--- config.mk ---
export PLATFORM = asap7
export DESIGN_NAME = risc_datapath
export DESIGN_NICKNAME = d
export VERILOG_FILES = /design/src/rtl/risc_datapath.sv
export SDC_FILE = /design/constraint.sdc
export NUM_CORES = 1
export LEC_CHECK = 0
export ABC_AREA = 1
export BUFFER_PORTS_ARGS = -buffer_cell BUFx4_ASAP7_75t_R
export CAP_MARGIN = 0
export CELL_PAD_IN_SITES_DETAIL_PLACEMENT = 0
export CELL_PAD_IN_SITES_GLOBAL_PLACEMENT = 1
export CORE_ASPECT_RATIO = 0.7
export CORE_UTILIZATION = 37
export CORNER = BC
export CTS_BUF_LIST = BUFx16f_ASAP7_75t_R
export DETAILED_ROUTE_END_ITERATION = 16
export PLACE_DENSITY_LB_ADDON = 0.1
export SLEW_MARGIN = 15
export SYNTH_ARGS = -nofsm -noshare
export SYNTH_HDL_FRONTEND = slang
export SYNTH_SLANG_ARGS = --single-unit
--- constraint.sdc ---
# times in ps, capacitances in fF
create_clock -name clk -period 160 [get_ports clk]
set_input_delay 24 -clock clk [delete_from_list [all_inputs] [get_ports clk]]
set_output_delay 24 -clock clk [all_outputs]
set_load 1 [all_outputs]
--- src/rtl/risc_datapath.sv ---
// Accumulator datapath: PC, IR, AC, ALU and memory strobes under controller command.
// Optional RISC_DP_CARRY_EN adds a registered ADD carry-out port.
module risc_datapath #(
    parameter int DATA_WIDTH = 8,
    parameter int ADDR_WIDTH = 5
) (
    input  logic                  clk,
    input  logic                  reset,
    input  logic [2:0]            current_state,
    input  logic                  mem_rd,
    input  logic                  load_ir,
    input  logic                  inc_pc,
    input  logic                  load_pc,
    input  logic                  load_ac,
    input  logic                  mem_rw,
    input  logic                  halt,
    input  logic [DATA_WIDTH-1:0] mem_rdata,
    output logic [ADDR_WIDTH-1:0] mem_addr,
    output logic [DATA_WIDTH-1:0] mem_wdata,
    output logic                  mem_re,
    output logic                  mem_we,
    output logic [2:0]            opcode,
    output logic                  zero,
    output logic [ADDR_WIDTH-1:0] pc,
    output logic [DATA_WIDTH-1:0] ac,
`ifdef RISC_DP_CARRY_EN
    output logic                  carry,
`endif
    output logic                  proto_err
);

    localparam logic [2:0] OP_ADD = 3'b010;
    localparam logic [2:0] OP_AND = 3'b011;
    localparam logic [2:0] OP_XOR = 3'b100;
    localparam logic [2:0] OP_LDA = 3'b101;

    logic [ADDR_WIDTH-1:0] pc_q, pc_d;
    logic [DATA_WIDTH-1:0] ir_q, ir_d;
    logic [DATA_WIDTH-1:0] ac_q, ac_d;
    logic                  perr_q, perr_d;
    logic [DATA_WIDTH-1:0] alu_res;
    logic [ADDR_WIDTH-1:0] ir_addr;

    assign ir_addr = ir_q[ADDR_WIDTH-1:0];
    assign opcode  = ir_q[DATA_WIDTH-1 -: 3];

`ifdef RISC_DP_CARRY_EN
    logic              carry_q, carry_d;
    logic [DATA_WIDTH:0] sum;

    assign sum   = {1'b0, ac_q} + {1'b0, mem_rdata};
    assign carry = carry_q;
`endif

    always_comb begin
        alu_res = ac_q;
        unique case (opcode)
`ifdef RISC_DP_CARRY_EN
            OP_ADD:  alu_res = sum[DATA_WIDTH-1:0];
`else
            OP_ADD:  alu_res = ac_q + mem_rdata;
`endif
            OP_AND:  alu_res = ac_q & mem_rdata;
            OP_XOR:  alu_res = ac_q ^ mem_rdata;
            OP_LDA:  alu_res = mem_rdata;
            default: alu_res = ac_q;
        endcase
    end

    // Halt freezes the architectural registers; load_pc outranks inc_pc.
    always_comb begin
        pc_d = pc_q;
        ir_d = ir_q;
        ac_d = ac_q;
        if (!halt) begin
            if (load_pc) begin
                pc_d = ir_addr;
            end else if (inc_pc) begin
                pc_d = pc_q + ADDR_WIDTH'(1);
            end
            if (load_ir) begin
                ir_d = mem_rdata;
            end
            if (load_ac) begin
                ac_d = alu_res;
            end
        end
    end

`ifdef RISC_DP_CARRY_EN
    always_comb begin
        carry_d = carry_q;
        if (!halt && load_ac) begin
            unique case (opcode)
                OP_ADD:                 carry_d = sum[DATA_WIDTH];
                OP_AND, OP_XOR, OP_LDA: carry_d = 1'b0;
                default:                carry_d = carry_q;
            endcase
        end
    end
`endif

    assign perr_d = perr_q | (mem_rd & mem_rw);

    always_ff @(posedge clk) begin
        if (reset) begin
            pc_q   <= '0;
            ir_q   <= '0;
            ac_q   <= '0;
            perr_q <= 1'b0;
`ifdef RISC_DP_CARRY_EN
            carry_q <= 1'b0;
`endif
        end else begin
            pc_q   <= pc_d;
            ir_q   <= ir_d;
            ac_q   <= ac_d;
            perr_q <= perr_d;
`ifdef RISC_DP_CARRY_EN
            carry_q <= carry_d;
`endif
        end
    end

    assign mem_addr  = current_state[2] ? ir_addr : pc_q;
    assign mem_wdata = ac_q;
    assign mem_re    = mem_rd;
    assign mem_we    = mem_rw & ~mem_rd & ~halt & ~reset;
    assign zero      = (ac_q == '0);
    assign pc        = pc_q;
    assign ac        = ac_q;
    assign proto_err = perr_q;

endmodule

==> results_dict.tcl, run 1 <==
set metrics [dict create \
    period_share 1.10 \
    wl_m3_um 246 \
    overflow 0 \
    dieHeight_um 9.31 \
    tightest_slew_ps 55.6 \
    synthCells 249 \
    m2Wirelength_um 301 \
    io_buffers 50 \
    grt.m2_usage 0.175 \
    synth_comb_area_leader "compound AO/OA/AOI/OAI gates" \
    vias 2242 \
    gp_congestion 0.564 \
    crit_path_start_kind "register" \
    root_buffer "BUFx16f" \
    num_antenna_cells 0 \
    synth_cell_types 35 \
    route.m4.wl_um 61 \
    ant_nets 0 \
    async_flop_share 0 \
    min-delay-path-class "input port to register" \
    rsz0062_at_grt "true" \
    initial_core_util 0.388 \
    clkSinkCount 22 \
    yosys-top-cells-area "DFFHQNx1 (23%), NAND2x1 (8.7%), AO21x1 (8.1%)" \
    maxCapViolCount 0 \
    pin_count 53 \
    syn_to_final_growth_pct 34.2 \
    setup_slack_ps -15.6 \
    coreArea_um2 72.8 \
    fin_util 0.521 \
    rr_endpoint "ac[1]" \
    hold_violations 0 \
    drive_above_1_share 0.443 \
    die_w_um 12.4 \
    grt-busiest-layer "M2" \
    routed_wl_um 624 \
    hold_end "proto_err" \
    hold_depth 2 \
    clk_latency_ps 30 \
    synthSimpleGateAreaFrac 0.227 \
    setup_tns_ps -21.3 \
    grt.total_usage 0.0657 \
    dp_cells 360 \
    peakVddDrop_v 0.00704 \
    yosys_warnings 1 \
    holdCritStartpoint "mem_rd" \
    violations "setup timing" \
    ff2ff_path_depth 7 \
    cts-hold-fix-buffers 0 \
    relSlewSlack 0.826 \
    wire_per_inst_um 1.69 \
    clock_skew_ps 2.57 \
    grt_pass1_vias 2128 \
    synth_fa_ha_area_frac 0.00723 \
    firstDrtPassIters 2 \
    period_needed_ps 176 \
    clk_pin_slew_worst_paths_ps 10 \
    end_kind "output pin" \
    r2r_slack_ps -4 \
    criticalPathCategory "register to output pin" \
    yosysTopAreaCell "DFFHQNx1" \
    synth_compound_area_frac 0.342 \
    arrival_ps 152 \
    rr_startpoint "ir_q[7]" \
    finalSetupViolCount 3 \
    die-area_um2 116 \
    gr-usage-m3 0.107 \
    viasPerCell 6.06 \
    leakage_nw 26.3 \
    fp-row-count 26 \
    post_synth.cell_area_avg_um2 0.113 \
    synth_top_area_share 0.227 \
    critPathMaxFanout 2 \
    synth-main-ff-cell "DFFHQNx1" \
    nets 340 \
    synthesis.nets 270 \
    netlist_top_cells_count "INVx1 (40), NAND2x1 (28), AO21x1 (26)" \
    status "complete, but fails checks" \
    synth.most_common_cell "INVx1" \
    ys_ff_latch 22 \
    drc_errors 0 \
    stdcell_count 370 \
    slew_violations 0 \
    critPathRequiredTime_ps 136 \
    hpwl_um 514 \
    startpoint "ac[4]" \
    cts_buffers 3 \
    grt_pass1_wl_um 982 \
    dr.first_iter.drc_count 22 \
    seq_area_frac_synth 0.227 \
    clk_path_buf_depth 2 \
    grtUsagem4 0.0273 \
    clock.fmax_ghz 5.69 \
    cts_tree "done" \
    synth_area_um2 28.2 \
    cellPowerDensity_nw_per_um2 19800 \
    synth_xor_area_frac 0.0465 \
    h-tree-depth 1 \
    grt_max_degree 17 \
]
==> cell families after synthesis <==
family,count (synthesis)
compound gates,82
buf+inv,70
simple gates,66
flops,22
xor+xnor,8
fa+ha+maj,1
==> where the power goes <==
| group | switching [mW] | internal (mW) | total, mW | leakage (nW) |
|---|---|---|---|---|
| clock network | 0.0849 | 0.173 | 0.258 | 1.01 |
| registers | 0.0141 | 0.226 | 0.240 | 3.80 |
| logic | 0.122 | 0.130 | 0.252 | 21.5 |
| total | 0.221 | 0.529 | 0.750 | 26.3 |
==> registers in the layout (all words and copies together) (netlist names) <==
name and flops:
ir_q 8, proto_err 1, pc 5, ac 8
==> worst max-delay path by stage <==
| stage | end | slack (ps) |
|---|---|---|
| 6_report | zero | -16 |
| 5_1_grt | zero | -19 |
| 4_1_cts | zero | -16 |
| 3_3_place_gp | ac[6] | -7 |
| 3_5_place_dp | ac[4] | -7 |
| 2_1_floorplan | ac[6] | -11 |
==> per-stage QoR <==
step / total power [mW] / cell area [µm²] / hold slack [ps] / setup slack, ps
detailed placement: 0.489 / 36.0 / 45.9 / -7.08
finish: 0.750 / 37.9 / 13.6 / -15.6
global placement: 0.489 / 36.0 / 45.4 / -6.65
floorplan: 0.405 / 28.3 / 26.6 / -10.8
CTS: 0.747 / 37.1 / 14.4 / -16.3
global route: 0.768 / 37.9 / 14.4 / -19.0
==> placed cells by master, fill, tap and decap left out, types with 2 or more instances in the layout <==
cell and n:
OA211x2 9, BUFx3 30, NOR2x1 14, AND3x1 5
AO21x1 26, DFFHQNx2 5, INVx2 6, OAI21x1 11
OA21x2 5, BUFx16f 3, DFFHQNx1 17, XNOR2x2 5
INVx1 39, XNOR2x1 2, AND3x2 2, NOR2x2 7
NAND2x2 3, INVx4 4, AOI221x1 8, BUFx6f 6
BUFx4 49, NAND2x1 28, AOI211x1 3, AOI21x1 16
==> worst max-delay path: stages, from the launching register on <==
cell and delay (ps):
DFFHQNx2 42, BUFx3 15, AND4x1 23, AND5x1 29
BUFx4f 14
==> layer usage <==
metal | part of all wire | up-vias
M5 | 0.022 | 0
M2 | 0.48 | 1182
M1 | - | 936
M7 | 0 | -
M6 | 0 | 0
M4 | 0.098 | 18
M3 | 0.39 | 106
==> cell type report <==
type                       count  area (µm²)
fill                         428        34.9
multi-input combinational    157        17.8
timing repair buffer          86        8.62
sequential                    22        6.49
inverter                      49        2.45
tap                           52        1.52
clock buffer                   3       0.962
clock inverter                 1      0.0583
==> repair_timing <==
action / in CTS / in global routing
pin swaps: 7 / 7
hold endpoints to repair: 0 / 0
setup endpoints to repair: 2 / 9
setup buffers: 1 / 5
resized for setup: 1 / 6
No activity file was read; power rests on OpenSTA's default activity.
==> run 2: changes to the inputs <==
--- a/config.mk
+++ b/config.mk
@@ -16,6 +16,7 @@
 export CTS_BUF_LIST = BUFx16f_ASAP7_75t_R
 export DETAILED_ROUTE_END_ITERATION = 16
 export PLACE_DENSITY_LB_ADDON = 0.1
+export SKIP_LAST_GASP = 1
 export SLEW_MARGIN = 15
 export SYNTH_ARGS = -nofsm -noshare
 export SYNTH_HDL_FRONTEND = slang
==> run 2 against run 1 <==
  * The run still ends with setup timing unresolved
  * Clock skew shrank 0.31 ps
  * Wire length increased by 0.64%
  * Register-to-register slack about the same
  * Largest cell class unchanged
==> results_dict.tcl, run 2 (same netlist as run 1, synthesis figures left out) <==
set metrics [dict create \
    status "complete, but fails checks" \
    violations "setup timing" \
    tightest_slew_ps 55.6 \
    relSlewSlack 0.826 \
    die-area_um2 116 \
    setup_tns_ps -22.8 \
    leakage_nw 26.4 \
    peakVddDrop_v 0.00701 \
    holdCritStartpoint "mem_rd" \
    clk_latency_ps 30 \
    nFillCells 428 \
    pin_count 53 \
    cts_tree "done" \
    clk_path_buf_depth 2 \
    final_common_cell "BUFx4" \
    viasPerCell 6.15 \
    vias 2281 \
    fin_area_um2 38.0 \
    period_needed_ps 176 \
    cp_top_family "simple AND/OR/NAND/NOR gates" \
    max_stage_delay_ps 42 \
    crit_path_cell_trace "BUFx3 > AND4x1 > AND5x1 > BUFx4f" \
    drc_errors 0 \
    multiInputGateArea_um2 17.8 \
    critPathMaxFanout 2 \
    p_total_mw 0.751 \
    worst-path-buf-inv 2 \
    finalSetupViolCount 3 \
    wire_per_inst_um 1.69 \
    rsz0062_at_grt "true" \
    coreArea_um2 72.8 \
    maxCapViolCount 0 \
    nets 341 \
    hpwl_um 514 \
    stdcell_count 371 \
    grt.total_usage 0.0656 \
    dr.first_iter.drc_count 32 \
    overflow 0 \
    cts-hold-fix-buffers 0 \
    startpoint "ac[4]" \
    root_buffer "BUFx16f" \
    drive_above_1_share 0.445 \
    mostFrequentLayoutCells "BUFx4 (49), INVx1 (39), BUFx3 (31)" \
    cellPowerDensity_nw_per_um2 19800 \
    grt_pass1_vias 2129 \
    clock.fmax_ghz 5.67 \
    min-delay-path-class "input port to register" \
    slowest_stage "DFFHQNx2" \
    dieHeight_um 9.31 \
    criticalPathCategory "register to output pin" \
    clock_skew_ps 2.26 \
    seqCellArea_um2 6.49 \
    placed_area_um2 36.0 \
    grt_max_degree 17 \
    setup_slack_ps -16.2 \
    rr_startpoint "ir_q[7]" \
    period_share 1.10 \
    gp_congestion 0.564 \
    fp-row-count 26 \
    ant_nets 0 \
    die_w_um 12.4 \
    arrival_ps 152 \
    cts_buffers 3 \
    initial_core_util 0.388 \
    crit_path_start_kind "register" \
    r2r_slack_ps -4 \
    firstDrtPassIters 2 \
    syn_to_final_growth_pct 34.5 \
    routed_wl_um 628 \
    hold_violations 0 \
    critPathRequiredTime_ps 136 \
    clkSinkCount 22 \
    h-tree-depth 1 \
    io_buffers 50 \
    end_kind "output pin" \
    num_antenna_cells 0 \
    slew_violations 0 \
    grt_pass1_wl_um 981 \
    dp_cells 360 \
    clk_pin_slew_worst_paths_ps 10 \
]
[run 2: cell types whose count changed in the layout (fill, tap and decap cells not counted), sizes merged]
| cell | delta |
|---|---|
| BUF | +1 |
[run 2: repair_timing]
item / 4_1_cts / 5_1_grt
pin swaps: 6 / 12
gates cloned: 0 / 0
endpoints found under the setup margin: 2 / 9
setup buffers: 1 / 6
gates resized for setup: 1 / 6
[run 2: area by class of cell]
class,instances,area share
clock inverter,1,0.00154
timing repair buffer,87,0.229
multi-input combinational,157,0.469
inverter,49,0.0645
clock buffer,3,0.0253
tap,52,0.0399
sequential,22,0.171
[run 2: per-layer routing]
metal | up-vias | wire length, µm | GRT usage
M1 | 938 | - | -
M2 | 1221 | 305 | 0.175
M3 | 104 | 249 | 0.107
M4 | 18 | 58 | 0.0273
M5 | 0 | 14 | 0.0138
M6 | 0 | 0 | 0
M7 | - | 0 | 0
[run 2: report_power, final]
part	leakage (nW)	switching, mW	internal [mW]
registers	3.80	0.0142	0.226
logic	21.6	0.122	0.131
clock network	1.01	0.0843	0.173
[run 2: path summary, 6_finish.rpt]
kind	endpoint	cells past startpoint
setup / recovery	zero	4
hold / removal	proto_err	2
setup reg to reg	ac[1]	7
hold reg to reg	proto_err	2
[run 2: stage by stage]
stage	setup slack (ps)	hold WS, ps	util
floorplan	-10.8	26.6	-
global placement	-6.65	45.4	0.495
detailed placement	-7.08	45.9	0.495
CTS	-16.3	14.4	0.510
global route	-19.3	14.4	0.522
finish	-16.2	14.0	0.522
[run 2: worst reg2reg max path: cells and delay by family, from the launching register on]
family                 cells  stage delay, ps
buffers and inverters      2              20
AOI/OAI and AO/OA          4              69
DFF                        1              51
and+or+nand+nor            1              13
==> run 3: changes to the inputs <==
==> constraint.sdc (replaced) <==
# times in ps, capacitances in fF
create_clock -name clk -period 160 [get_ports clk]
set_input_delay 24 -clock clk [delete_from_list [all_inputs] [get_ports clk]]
set_output_delay 24 -clock clk [all_outputs]
set_load 0.5 [all_outputs]
==> run 3 against run 2 <==
  * The flow still finishes with violations (setup timing)
  * Via count rose by 0.83%
  * Total power decreased by 1.1%
  * Register-to-register slack worse by 5 ps
  * Cell count is 1.1% lower
  * Count of clock-buffer cells in the layout unchanged
  * Clock power hardly changed
  * Combinational power down 4%
  * Critical path type unchanged
  * Clock skew fell by 0.13 ps
  * Critical path depth unchanged
  * Wire length down 0.32%
  * First-iteration DRC count rose by 44%
==> results_dict.tcl, run 3 (same netlist as run 1, synthesis figures left out) <==
set metrics [dict create \
    max_stage_delay_ps 42 \
    relSlewSlack 0.831 \
    die_w_um 12.4 \
    p_total_mw 0.743 \
    critPathRequiredTime_ps 136 \
    crit_path_cell_trace "BUFx3 > AND4x1 > AND5x1 > BUFx4f" \
    rsz0062_at_grt "true" \
    dieHeight_um 9.31 \
    routed_wl_um 626 \
    drive_above_1_share 0.438 \
    syn_to_final_growth_pct 32.7 \
    crit_path_start_kind "register" \
    coreArea_um2 72.8 \
    clkSinkCount 22 \
    viasPerCell 6.27 \
    clk_pin_slew_worst_paths_ps 13 \
    root_buffer "BUFx16f" \
    cellPowerDensity_nw_per_um2 19800 \
    placed_area_um2 35.9 \
    slowest_stage "DFFHQNx2" \
    hold_violations 0 \
    holdWs_ps 12.9 \
    drc_errors 0 \
    tightest_slew_ps 54.0 \
    final_common_cell "BUFx4" \
    num_antenna_cells 0 \
    min-delay-path-class "input port to register" \
    grt_pass1_wl_um 998 \
    grt_pass1_vias 2128 \
    arrival_ps 153 \
    pin_count 53 \
    setup_slack_ps -16.8 \
    initial_core_util 0.388 \
    criticalPathCategory "register to output pin" \
    fin_area_um2 37.5 \
    nFillCells 424 \
    end_kind "output pin" \
    fp-row-count 26 \
    leakage_nw 25.9 \
    dr.first_iter.drc_count 46 \
    h-tree-depth 1 \
    mostFrequentLayoutCells "BUFx4 (49), INVx1 (38), NAND2x1 (28), BUFx3 (28), AO21x1 (26)" \
    status "complete, but fails checks" \
    fin_util 0.515 \
    wire_per_inst_um 1.71 \
    maxCapViolCount 0 \
    io_buffers 50 \
    period_share 1.11 \
    cts_tree "done" \
    dp_cells 359 \
    clk_path_buf_depth 2 \
    finalSetupViolCount 5 \
    vias 2300 \
    violations "setup timing" \
    die-area_um2 116 \
    peakVddDrop_v 0.00797 \
    gp_congestion 0.563 \
    slew_violations 0 \
    cts_buffers 3 \
    dp_slack_ps -7.05 \
    setup_tns_ps -41.2 \
    clock_skew_ps 2.13 \
    hpwl_um 516 \
    grt_max_degree 17 \
    clock.fmax_ghz 5.66 \
    period_needed_ps 177 \
    ant_nets 0 \
    critPathMaxFanout 2 \
    cts-hold-fix-buffers 0 \
    nets 337 \
    firstDrtPassIters 2 \
    stdcell_count 367 \
    grt.total_usage 0.0674 \
    overflow 0 \
    clk_latency_ps 31 \
]
run 3: cell count changes in the layout (fill, tap and decap cells not counted):
cell / previous run / this run
INVx1: 39 / 38
INVx2: 6 / 7
BUFx3: 31 / 28
BUFx6f: 6 / 5
AND3x4: 1 / 0
AND3x1: 5 / 6
run 3: critical path, delay by kind of cell, from the launching register on:
family	cells	cell delay [ps]
flops	1	42
buf+inv	2	29
simple gates	2	52
run 3: timing repair:
item	4_1_cts	5_1_grt
pin swaps	2	8
endpoints found under the setup margin	2	9
setup buffers	1	3
gates resized for setup	2	5
run 3: path summary, 6_finish.rpt:
| kind | start | end | slack [ps] | depth (start not counted) |
|---|---|---|---|---|
| worst min register to register | proto_err | proto_err | 46 | 2 |
| worst max-delay path | ac[4] | zero | -17 | 4 |
| worst max register to register | ac[4] | ac[6] | -10 | 9 |
| worst min-delay path | reset | ac[1] | 13 | 2 |
run 3: final cells by class:
class | count | area, µm² | area share
multi-input combinational | 157 | 17.7 | 0.472
clock inverter | 1 | 0.0583 | 0.00156
timing repair buffer | 83 | 8.30 | 0.221
inverter | 49 | 2.46 | 0.0658
sequential | 22 | 6.49 | 0.173
clock buffer | 3 | 0.962 | 0.0257
tap | 52 | 1.52 | 0.0405
run 3: power by group:
part           internal [mW]  switching [mW]  total, mW
clock network          0.173          0.0859      0.259
logic                  0.126           0.117      0.243
registers              0.226          0.0146      0.240
run 3: metal layers:
layer  share of wire  wire length [µm]  global-route usage  vias up
M7                 0                 0                   0        -
M6                 0                 0                   0        0
M5             0.024                15              0.0141        0
M4             0.093                58              0.0311       20
M3              0.39               246               0.108      106
M2              0.49               306               0.179     1243
M1                 -                 -                   -      931
